--- config.mk ---
export PLATFORM = asap7
export DESIGN_NAME = fifo_uart_tx
export DESIGN_NICKNAME = d
export VERILOG_FILES = /design/src/rtl/fifo_uart_tx.sv
export SDC_FILE = /design/constraint.sdc
export NUM_CORES = 1
export LEC_CHECK = 0
export ABC_AREA = 1
export CORE_MARGIN = 1
export CORE_UTILIZATION = 61
export CORNER = BC
export CTS_CLUSTER_DIAMETER = 15
export DETAILED_ROUTE_END_ITERATION = 7
export DONT_BUFFER_PORTS = 1
export HOLD_SLACK_MARGIN = 10.0
export PLACE_DENSITY = 0.77
export SYNTH_ARGS = -nofsm -noshare
export SYNTH_HDL_FRONTEND = slang
export SYNTH_SLANG_ARGS = --single-unit
--- constraint.sdc ---
# times in ps, capacitances in fF
create_clock -name clk_in -period 280 [get_ports clk_in]
set_clock_uncertainty 10 [all_clocks]
set_input_delay 42 -clock clk_in [delete_from_list [all_inputs] [get_ports clk_in]]
set_output_delay 42 -clock clk_in [all_outputs]
set_load 5 [all_outputs]
--- src/rtl/fifo_uart_tx.sv ---
// UART transmitter draining a byte FIFO (pop, load, start, 8 data LSB-first, stop).
// Define UART_TX_PARITY_EN to insert an even-parity bit between data and stop.
module fifo_uart_tx #(
  parameter int unsigned CLKS_PER_BIT = 868
) (
  input  logic       clk_in,
  input  logic       rst_n_in,
  input  logic       enable_in,
  input  logic       fifo_empty_in,
  input  logic [7:0] fifo_data_in,
  output logic       fifo_dequeue_out,
  output logic       tx_out,
  output logic       busy_out
);

  localparam int unsigned CW = $clog2(CLKS_PER_BIT);
  localparam logic [CW-1:0] CNT_MAX = CW'(CLKS_PER_BIT - 1);

  localparam logic [2:0] S_IDLE   = 3'd0;
  localparam logic [2:0] S_POP    = 3'd1;
  localparam logic [2:0] S_LOAD   = 3'd2;
  localparam logic [2:0] S_START  = 3'd3;
  localparam logic [2:0] S_DATA   = 3'd4;
`ifdef UART_TX_PARITY_EN
  localparam logic [2:0] S_PARITY = 3'd5;
`endif
  localparam logic [2:0] S_STOP   = 3'd6;

  logic [2:0]    state_q, state_d;
  logic [CW-1:0] cnt_q, cnt_d;
  logic [2:0]    idx_q, idx_d;
  logic [7:0]    shreg_q, shreg_d;
  logic          tx_q, tx_d;
  logic          deq_q, deq_d;
  logic          busy_q, busy_d;
  logic          bit_done;
`ifdef UART_TX_PARITY_EN
  logic          par_q, par_d;
`endif

  always_comb begin
    state_d  = state_q;
    cnt_d    = '0;
    idx_d    = idx_q;
    shreg_d  = shreg_q;
`ifdef UART_TX_PARITY_EN
    par_d    = par_q;
`endif
    bit_done = (cnt_q == CNT_MAX);

    case (state_q)
      S_IDLE: begin
        if (enable_in && !fifo_empty_in) state_d = S_POP;
      end
      S_POP: state_d = S_LOAD;
      S_LOAD: begin
        shreg_d = fifo_data_in;
`ifdef UART_TX_PARITY_EN
        par_d   = ^fifo_data_in;
`endif
        state_d = S_START;
      end
      S_START: begin
        if (bit_done) begin
          state_d = S_DATA;
          idx_d   = '0;
        end else begin
          cnt_d = cnt_q + 1'b1;
        end
      end
      S_DATA: begin
        if (bit_done) begin
          if (idx_q == 3'd7) begin
`ifdef UART_TX_PARITY_EN
            state_d = S_PARITY;
`else
            state_d = S_STOP;
`endif
          end else begin
            idx_d   = idx_q + 3'd1;
            shreg_d = {1'b0, shreg_q[7:1]};
          end
        end else begin
          cnt_d = cnt_q + 1'b1;
        end
      end
`ifdef UART_TX_PARITY_EN
      S_PARITY: begin
        if (bit_done) state_d = S_STOP;
        else          cnt_d   = cnt_q + 1'b1;
      end
`endif
      S_STOP: begin
        if (bit_done) state_d = S_IDLE;
        else          cnt_d   = cnt_q + 1'b1;
      end
      default: state_d = S_IDLE;
    endcase
  end

  // Outputs are decoded from the next state so the registered pins line up with the state itself.
  always_comb begin
    case (state_d)
      S_START:  tx_d = 1'b0;
      S_DATA:   tx_d = shreg_d[0];
`ifdef UART_TX_PARITY_EN
      S_PARITY: tx_d = par_d;
`endif
      default:  tx_d = 1'b1;
    endcase
    deq_d  = (state_d == S_POP);
    busy_d = (state_d != S_IDLE);
  end

  always_ff @(posedge clk_in or negedge rst_n_in) begin
    if (!rst_n_in) begin
      state_q <= S_IDLE;
      cnt_q   <= '0;
      idx_q   <= '0;
      shreg_q <= '0;
      tx_q    <= 1'b1;
      deq_q   <= 1'b0;
      busy_q  <= 1'b0;
`ifdef UART_TX_PARITY_EN
      par_q   <= 1'b0;
`endif
    end else begin
      state_q <= state_d;
      cnt_q   <= cnt_d;
      idx_q   <= idx_d;
      shreg_q <= shreg_d;
      tx_q    <= tx_d;
      deq_q   <= deq_d;
      busy_q  <= busy_d;
`ifdef UART_TX_PARITY_EN
      par_q   <= par_d;
`endif
    end
  end

  assign tx_out           = tx_q;
  assign fifo_dequeue_out = deq_q;
  assign busy_out         = busy_q;

endmodule
==> flow_summary.json, run 1 <==
{
  "die_x_microns": 8.22,
  "place_hpwl_microns": 271,
  "grt_max_degree": 28,
  "p_leak_nw": 12.5,
  "viasPerCell": 5.58,
  "layout-drive-gt1-share": 0.256,
  "slew_viol_final": 0,
  "port_buffers": 0,
  "critPathKind": "flip-flop to flip-flop",
  "initial_utilization": 0.645,
  "path_max_fanout": 8,
  "ios": 15,
  "clk_latency_ps": 37,
  "routed_wl_microns": 333,
  "yosysMostFrequentCell": "DFFASRHQNx1",
  "drtIter0Drc": 7,
  "grt_remaining_overflow": 0,
  "first_pass_iters": 3,
  "synth_area_sq_um": 23.6,
  "r2r-end": "shreg_q[7]",
  "nets": 220,
  "max_cap_viol_count": 0,
  "startpoint_type": "flip-flop",
  "finalSetupViolations": 0,
  "grt_pass1_vias": 1432,
  "grt_use_total": 0.0679,
  "power_uw": 501,
  "min_period_ps": 212,
  "vias": 1401,
  "avgSynthCellArea_sq_um": 0.144,
  "numCtsBuffers": 3,
  "synthFlopType": "DFFASRHQNx1",
  "yosysSeqAreaShare": 0.434,
  "wl_per_cell_microns": 1.33,
  "num_rows": 22,
  "power.density_mw_per_mm2": 18300,
  "synth_async_sr_flop_share": 1.00,
  "netlist_instances": 164,
  "cts.sinks": 27,
  "synth.distinct_cells": 25,
  "dieArea_sq_um": 67.5,
  "yosysWarningCount": 1,
  "clkSlewWorstSetupHoldPaths_ps": 32,
  "syn_to_final_growth_pct": 16.1,
  "cts_resized": 0,
  "htree_levels": 1,
  "status": "finished, final reports clean",
  "rsz0062_at_grt": "no",
  "r2r-start": "cnt_q[5]",
  "rrSetupSlack_ps": 68,
  "grt_first_pass_wirelength_microns": 601,
  "hp-class": "input port to async pin",
  "tns_ps": 0,
  "period_share": 0.758,
  "diodes": 0,
  "slew-limit-headroom": 0.728,
  "hold_viol_final": 0,
  "cts_root_buf": "BUFx2",
  "cts_buffer_depth": 2,
  "worstPathRequired_ps": 295,
  "worstPathArrival_ps": 228,
  "cts_setup_buffers": 0,
  "yosys.area.top_type": "DFFASRHQNx1",
  "worst_pin_slew_ps": 87.1,
  "drc": 0,
  "ant_nets": 0,
  "core_area_sq_um": 36.6,
  "ys_ff_latch": 27,
  "irDropWorstVdd_mv": 6.25,
  "die_h_microns": 8.22,
  "critPathCaptureType": "flip-flop",
  "cts_hold_buf": 13,
  "gp_congestion": 0.494,
  "fmax_mhz": 4710,
  "r2r_cells": 8,
  "ys_top_cells_by_count": "DFFASRHQNx1 (27), INVx1 (25), NAND2x1 (22)",
  "synthTopCellsByArea": "DFFASRHQNx1 (43%), NAND2x1 (8.2%), OAI21x1 (6.4%)",
  "synth_top_area_frac": 0.434,
  "cts_tree": "done"
}
-- layer usage --
layer,global-route usage,up-vias,wire (microns)
M5,0.0193,0,9
M6,0,0,0
M2,0.163,764,132
M3,0.135,62,165
M1,-,567,-
M4,0.0154,8,26
M7,0,-,0
-- cell type report --
class	count	area, sq um
Multi-Input combinational cell	104	11.7
Sequential cell	27	10.2
Fill cell	183	9.19
Inverter	31	1.49
Tap cell	44	1.28
Tie cell	27	1.18
Timing Repair Buffer	14	1.02
Clock buffer	4	0.452
-- state kept, by name, indices dropped and copies added (netlist names) --
register and cells:
busy_out 1, cnt_q 10, fifo_dequeue_out 1, idx_q 3, shreg_q 8, state_q 3, tx_out 1
-- logic make-up (layout without fill, tap and decap cells) --
logic type      after synthesis  in the layout  synth area share
other cells                   1             27           0.00186
xor+xnor                      2              2            0.0136
flops                        27             27             0.434
buf+inv                      32             49            0.0668
compound gates               32             32             0.146
simple gates                 70             70             0.338
-- per-stage QoR --
stage / std cells / utilization / cell area, sq um / hold slack (ps) / setup WS [ps]
after floorplan: 190 / - / 24.7 / 6.21 / 88.9
after global placement: 233 / 0.709 / 25.9 / 12.4 / 78.6
after detailed placement: 233 / 0.709 / 25.9 / 14.7 / 76.2
after CTS: 250 / 0.747 / 27.3 / 10.0 / 67.0
after global routing: 251 / 0.749 / 27.4 / 14.3 / 59.8
final: 251 / 0.749 / 27.4 / 13.5 / 67.8
-- worst max path at each step --
stage | cells past startpoint | slack, ps | start | end
5_1_grt | 8 | 60 | cnt_q[5] | shreg_q[7]
6_report | 8 | 68 | cnt_q[5] | shreg_q[7]
3_5_place_dp | 8 | 76 | cnt_q[5] | tx_out
2_1_floorplan | 8 | 89 | cnt_q[5] | tx_out
4_1_cts | 8 | 67 | cnt_q[5] | shreg_q[7]
3_3_place_gp | 8 | 79 | cnt_q[5] | tx_out
-- where the power goes --
part	switching, mW	total (mW)	internal [mW]
Combinational	0.138	0.217	0.0790
Sequential	0.0355	0.204	0.168
Clock	0.0417	0.0807	0.0390
-- cell usage in the layout (no fill, tap or decap), drive strengths merged --
cell and instances:
TIEHI 27, NOR3 4, OR2 1, AND3 7, BUF 18, AOI21 5, OA21 8, OAI21 13
NAND3 7, AO21 6, NOR2 18, AND4 1, DFFASRHQN 27, XNOR2 1, NAND2 28, INV 31
XOR2 1, AND2 4
-- worst max-delay path: stages, from the launching register on --
cell and delay [ps]:
DFFASRHQNx1 57, NOR2x2 22, NAND2x2 20, NOR2x2 11
NAND2x2 11, OAI21x1 27, NOR2x1 13, AO21x1 13
BUFx2 13
Power figures use the tool's default switching activity.
==> run 2, diff against run 1 <==
Settings changed: CORE_UTILIZATION 61 to 56, PLACE_DENSITY 0.77 to 0.75.
Clock period 280 ps to 190 ps, I/O delays scaled along.
==> run 2 against run 1 <==
Final cell count grew 17%. Critical path depth shrank 2. Die area rose by 6.7%. Combinational power rose by 84%. Clock power increased by 18%. Via count is 15% higher. Sequential share of layout area fell by 4.2 points. Routed wire length up 17%. Critical path type unchanged. Critical endpoint is now idx_q[0]. Largest cell class unchanged. Largest power group unchanged.
==> flow_summary.json, run 2 (synthesized netlist as in run 1, its figures left out) <==
{
  "startpoint_type": "flip-flop",
  "cts_tree": "done",
  "hp-class": "input port to flip-flop",
  "grt_first_pass_wirelength_microns": 675,
  "viasPerCell": 5.49,
  "core_area_sq_um": 39.9,
  "path_max_fanout": 7,
  "slew-limit-headroom": 0.747,
  "period_share": 0.994,
  "slew_viol_final": 0,
  "ios": 15,
  "final_cell_mix": "BUFx2 (31), DFFASRHQNx1 (27), TIEHIx1 (27)",
  "rsz0062_at_grt": "yes",
  "initial_utilization": 0.591,
  "drc": 0,
  "irDropWorstVdd_mv": 8.19,
  "regMostFlops": "cnt_q",
  "grtUsagem2": 0.155,
  "numCtsBuffers": 3,
  "stdcell_count": 294,
  "ant_nets": 0,
  "busiest_layer": "M3",
  "worst_pin_slew_ps": 80.9,
  "vias": 1613,
  "path_delay_family": "simple AND/OR/NAND/NOR gates",
  "holdWs_ps": 11.6,
  "first_pass_iters": 4,
  "die_h_microns": 8.49,
  "clk_latency_ps": 40,
  "cts_root_buf": "BUFx2",
  "cts.sinks": 27,
  "htree_levels": 1,
  "num_rows": 23,
  "power.density_mw_per_mm2": 25700,
  "drtIter0Drc": 17,
  "cts_buffer_depth": 2,
  "cp_num_buf_inv": 0,
  "syn_to_final_growth_pct": 30.9,
  "grt_max_degree": 27,
  "worstPathRequired_ps": 208,
  "critPathCaptureType": "flip-flop",
  "slowest_delay_ps": 56,
  "max_cap_viol_count": 0,
  "reg_top3": "cnt_q (10), shreg_q (8)",
  "worstPathArrival_ps": 207,
  "layout-drive-gt1-share": 0.379,
  "dp_cells": 251,
  "critPathKind": "flip-flop to flip-flop",
  "place_hpwl_microns": 296,
  "power_uw": 792,
  "layout_commonest_cell": "BUFx2",
  "clkSlewWorstSetupHoldPaths_ps": 37,
  "hold_viol_final": 0,
  "grt_use_total": 0.0748,
  "nets": 261,
  "grt_pass1_vias": 1660,
  "port_buffers": 0,
  "gp_congestion": 0.512,
  "p_leak_nw": 16.4,
  "die_x_microns": 8.49,
  "status": "finished, final reports clean",
  "final.fill_count": 177,
  "fmax_mhz": 5300,
  "largest_reg_flops": 10,
  "m4_usage": 0.0149,
  "cpMaxStageDelayCell": "DFFASRHQNx1",
  "diodes": 0,
  "fin_util": 0.773,
  "routed_wl_microns": 391,
  "wl_per_cell_microns": 1.33,
  "grt_remaining_overflow": 0,
  "m3_usage": 0.165,
  "finalSetupViolations": 0,
  "cp_common_cell": "NAND2x2",
  "dieArea_sq_um": 72.0,
  "crit_chain": "NOR2x2 > NAND2x2 > NOR3x2 > NAND2x2 > AO21x1 > OA21x2",
  "min_period_ps": 189
}
-- run 2: cell types whose count changed in the layout (fill, tap and decap cells not counted), sizes merged --
| cell | change |
|---|---|
| BUF | +39 |
| INV | +1 |
| NAND2 | +1 |
-- run 2: worst paths after layout --
path                            depth (start not counted)  slack [ps]          to             from
worst min register to register                          1          29  shreg_q[6]       shreg_q[6]
worst max register to register                          6           1    idx_q[0]         cnt_q[5]
max in group asynchronous                               5         114    cnt_q[3]         rst_n_in
min in group asynchronous                               5          12      tx_out         rst_n_in
worst max-delay path                                    6           1    idx_q[0]         cnt_q[5]
worst min-delay path                                    4          12  shreg_q[7]  fifo_data_in[7]
-- run 2: routing by layer --
metal / routed length, microns / vias up
M2: 144 / 884
M3: 205 / 66
M4: 29 / 13
M6: 0 / 0
M7: 0 / -
M5: 12 / 0
M1: - / 650
-- run 2: final cells by class --
cell class	instances	area [sq um]	share of cell area
tie cells	27	1.18	0.0383
multi-input cells	105	11.9	0.385
repair buffers	54	4.43	0.144
clock inverters	1	0.102	0.00331
well taps	46	1.34	0.0435
inverters	31	1.49	0.0482
clock buffers	3	0.219	0.00709
flip-flops and latches	27	10.2	0.332
-- run 2: worst min-delay path, stage by stage --
cell and delay, ps:
BUFx2 10, BUFx2 12, AO21x1 14, BUFx3 12
-- run 2: report_power, final --
| part | total, mW | internal [mW] | switching, mW |
|---|---|---|---|
| sequential | 0.298 | 0.248 | 0.0498 |
| combinational | 0.399 | 0.175 | 0.224 |
| clock | 0.0952 | 0.0268 | 0.0684 |
| total | 0.792 | 0.450 | 0.342 |
-- run 2: timing repair --
| action | in CTS | in global routing |
|---|---|---|
| endpoints found under the hold margin | 39 | 0 |
| pin swaps | 0 | 11 |
| endpoints found under the setup margin | 2 | 19 |
| gates cloned | 0 | 1 |
| setup buffers | 3 | 6 |
| gates resized for setup | 0 | 3 |
| hold buffers | 29 | 0 |
-- run 2: per-stage QoR --
stage / instance area [sq um] / TNS [ps] / setup WS (ps)
global placement: 27.4 / 0 / 3.81
floorplan: 24.7 / 0 / 0.721
detailed placement: 27.4 / 0 / 1.57
CTS: 30.1 / 0 / 0.152
finish: 30.9 / 0 / 1.23
global route: 30.9 / -15.2 / -4.17
==> run 3, diff against run 2 <==
--- a/config.mk
+++ b/config.mk
@@ -8,5 +8,5 @@
 export ABC_AREA = 1
 export CORE_MARGIN = 1
-export CORE_UTILIZATION = 56
+export CORE_UTILIZATION = 61
 export CORNER = BC
 export CTS_CLUSTER_DIAMETER = 15
@@ -14,5 +14,5 @@
 export DONT_BUFFER_PORTS = 1
 export HOLD_SLACK_MARGIN = 10.0
-export PLACE_DENSITY = 0.75
+export PLACE_DENSITY = 0.77
 export SYNTH_ARGS = -nofsm -noshare
 export SYNTH_HDL_FRONTEND = slang
==> constraint.sdc (replaced) <==
# times in ps, capacitances in fF
create_clock -name clk_in -period 235 [get_ports clk_in]
set_clock_uncertainty 10 [all_clocks]
set_input_delay 11.75 -clock clk_in [delete_from_list [all_inputs] [get_ports clk_in]]
set_output_delay 11.75 -clock clk_in [all_outputs]
set_load 5 [all_outputs]
==> run 3 against run 2 <==
Utilization rose by 3.8 points. Register-to-register slack improved by 6 ps. First-iteration DRC count rose by 24%. Power fell by 16%. Combinational power fell by 19%. Clock-buffer cell count rose by 1. Critical path type unchanged. Critical path depth rose by 3. Sequential power fell by 18%. Highest routed layer unchanged. Worst setup slack improved by 6.4 ps.
==> flow_summary.json, run 3 (synthesized netlist as in run 1, its figures left out) <==
{
  "drtIter0Drc": 21,
  "final_cell_mix": "BUFx2 (46), DFFASRHQNx1 (27), TIEHIx1 (27)",
  "layout_commonest_cell": "BUFx2",
  "hold_path_end": "shreg_q[1]",
  "max_cap_viol_count": 0,
  "placed_area_sq_um": 26.0,
  "syn_to_final_growth_pct": 25.8,
  "startpoint_type": "flip-flop",
  "grt_pass1_vias": 1544,
  "busiest_layer": "M2",
  "grt_use_total": 0.0760,
  "place_hpwl_microns": 273,
  "largest_reg_flops": 10,
  "hp-class": "input port to flip-flop",
  "crit_cells": 9,
  "clk_latency_ps": 38,
  "die_h_microns": 8.22,
  "grt_first_pass_wirelength_microns": 668,
  "tns_ps": 0,
  "drc": 0,
  "worstPathRequired_ps": 251,
  "m4_usage": 0.0178,
  "slew_viol_final": 0,
  "fmax_mhz": 4400,
  "p_leak_nw": 14.6,
  "cts.sinks": 27,
  "gp_congestion": 0.495,
  "status": "finished, final reports clean",
  "htree_levels": 1,
  "finalSetupViolations": 0,
  "cts_root_buf": "BUFx2",
  "final_area_sq_um": 29.7,
  "cts_resized": 0,
  "crit_chain": "NOR2x2 > NAND2x2 > NOR2x2 > NAND2x2 > OAI21x1 > NOR2x1 > AO21x1 > BUFx2 > BUFx2",
  "routed_wl_microns": 386,
  "slowest_delay_ps": 60,
  "grt_max_degree": 28,
  "nets": 251,
  "layout-drive-gt1-share": 0.353,
  "critPathCaptureType": "flip-flop",
  "first_pass_iters": 2,
  "port_buffers": 0,
  "critPathKind": "flip-flop to flip-flop",
  "min_from": "fifo_data_in[1]",
  "hold_viol_final": 0,
  "ant_nets": 0,
  "final.fill_count": 163,
  "initial_utilization": 0.645,
  "r2r_cells": 9,
  "die_x_microns": 8.22,
  "clkSlewWorstSetupHoldPaths_ps": 34,
  "worstPathArrival_ps": 243,
  "regMostFlops": "cnt_q",
  "ff_latch_area_sq_um": 10.2,
  "grt_remaining_overflow": 0,
  "path_max_fanout": 8,
  "vias": 1636,
  "m3_usage": 0.160,
  "cpMaxStageDelayCell": "DFFASRHQNx1",
  "holdPathStages": 6,
  "r2r-start": "cnt_q[0]",
  "dieArea_sq_um": 67.5,
  "viasPerCell": 5.80,
  "slew-limit-headroom": 0.727,
  "diodes": 0,
  "power.density_mw_per_mm2": 22400,
  "r2r-end": "shreg_q[7]",
  "rsz0062_at_grt": "no",
  "min_period_ps": 227,
  "path_delay_family": "simple AND/OR/NAND/NOR gates",
  "ios": 15,
  "cp_num_buf_inv": 2,
  "multiInputGateArea_sq_um": 11.7,
  "period_share": 0.967,
  "core_area_sq_um": 36.6,
  "rrSetupSlack_ps": 8,
  "numCtsBuffers": 3,
  "wl_per_cell_microns": 1.37,
  "num_rows": 22,
  "irDropWorstVdd_mv": 7.35,
  "cts_buffer_depth": 2,
  "worst_pin_slew_ps": 87.3,
  "grtUsagem2": 0.175,
  "cts_tree": "done",
  "reg_top3": "cnt_q (10), shreg_q (8)"
}
==> run 3: cell count changes in the layout (fill, tap and decap cells not counted) <==
cell / previous run / this run
NOR2x1: 11 / 12
NAND2x1: 23 / 22
BUFx3: 24 / 2
BUFx12: 0 / 1
NOR2x2: 7 / 6
BUFx6f: 2 / 0
BUFx2: 31 / 46
INVx5: 2 / 1
==> run 3: worst max-delay path by stage <==
stage              from         end  slack (ps)
2_1_floorplan  cnt_q[5]      tx_out          44
3_3_place_gp   cnt_q[0]      tx_out          38
3_5_place_dp   cnt_q[0]      tx_out          33
4_1_cts        cnt_q[0]  shreg_q[7]          12
5_1_grt        cnt_q[0]  shreg_q[7]           3
6_report       cnt_q[0]  shreg_q[7]           8
==> run 3: where the power goes <==
| group | switching [mW] | total, mW | internal, mW | leakage [nW] |
|---|---|---|---|---|
| combinational | 0.182 | 0.322 | 0.140 | 11.3 |
| clock | 0.0515 | 0.0980 | 0.0465 | 0.359 |
| sequential | 0.0429 | 0.243 | 0.201 | 2.92 |
| total | 0.276 | 0.663 | 0.387 | 14.6 |
==> run 3: tightest hold or removal path, stage by stage <==
cell and delay (ps):
BUFx2 11, NAND2x1 7, BUFx2 13, OA21x2 12, BUFx2 12, OAI21x1 5
==> run 3: metrics by stage <==
step / std cells / hold slack, ps / util / worst slack, ps / total power [mW]
6_report: 282 / 10.6 / 0.811 / 7.67 / 0.663
5_1_grt: 282 / 10.1 / 0.811 / 2.54 / 0.685
4_1_cts: 281 / 10.2 / 0.809 / 12.0 / 0.660
3_5_place_dp: 234 / -15.6 / 0.711 / 33.3 / 0.491
3_3_place_gp: 234 / -17.6 / 0.711 / 37.7 / 0.487
2_1_floorplan: 190 / -24.0 / - / 43.9 / 0.468
==> run 3: cell type report <==
cell class | instances | area share
tie cells | 27 | 0.0398
repair buffers | 45 | 0.112
clock buffers | 4 | 0.0152
inverters | 31 | 0.0501
multi-input cells | 104 | 0.395
well taps | 44 | 0.0432
flip-flops and latches | 27 | 0.345
==> run 3: metal layers <==
layer	vias up	wire length, microns
M1	629	-
M2	916	147
M3	80	198
M4	11	31
M5	0	9
M6	0	0
M7	-	0
==> run 3: timing repair <==
action | CTS | global route
hold buffers | 43 | 0
setup buffers | 0 | 1
setup endpoints to repair | 0 | 1
endpoints found under the hold margin | 39 | 0
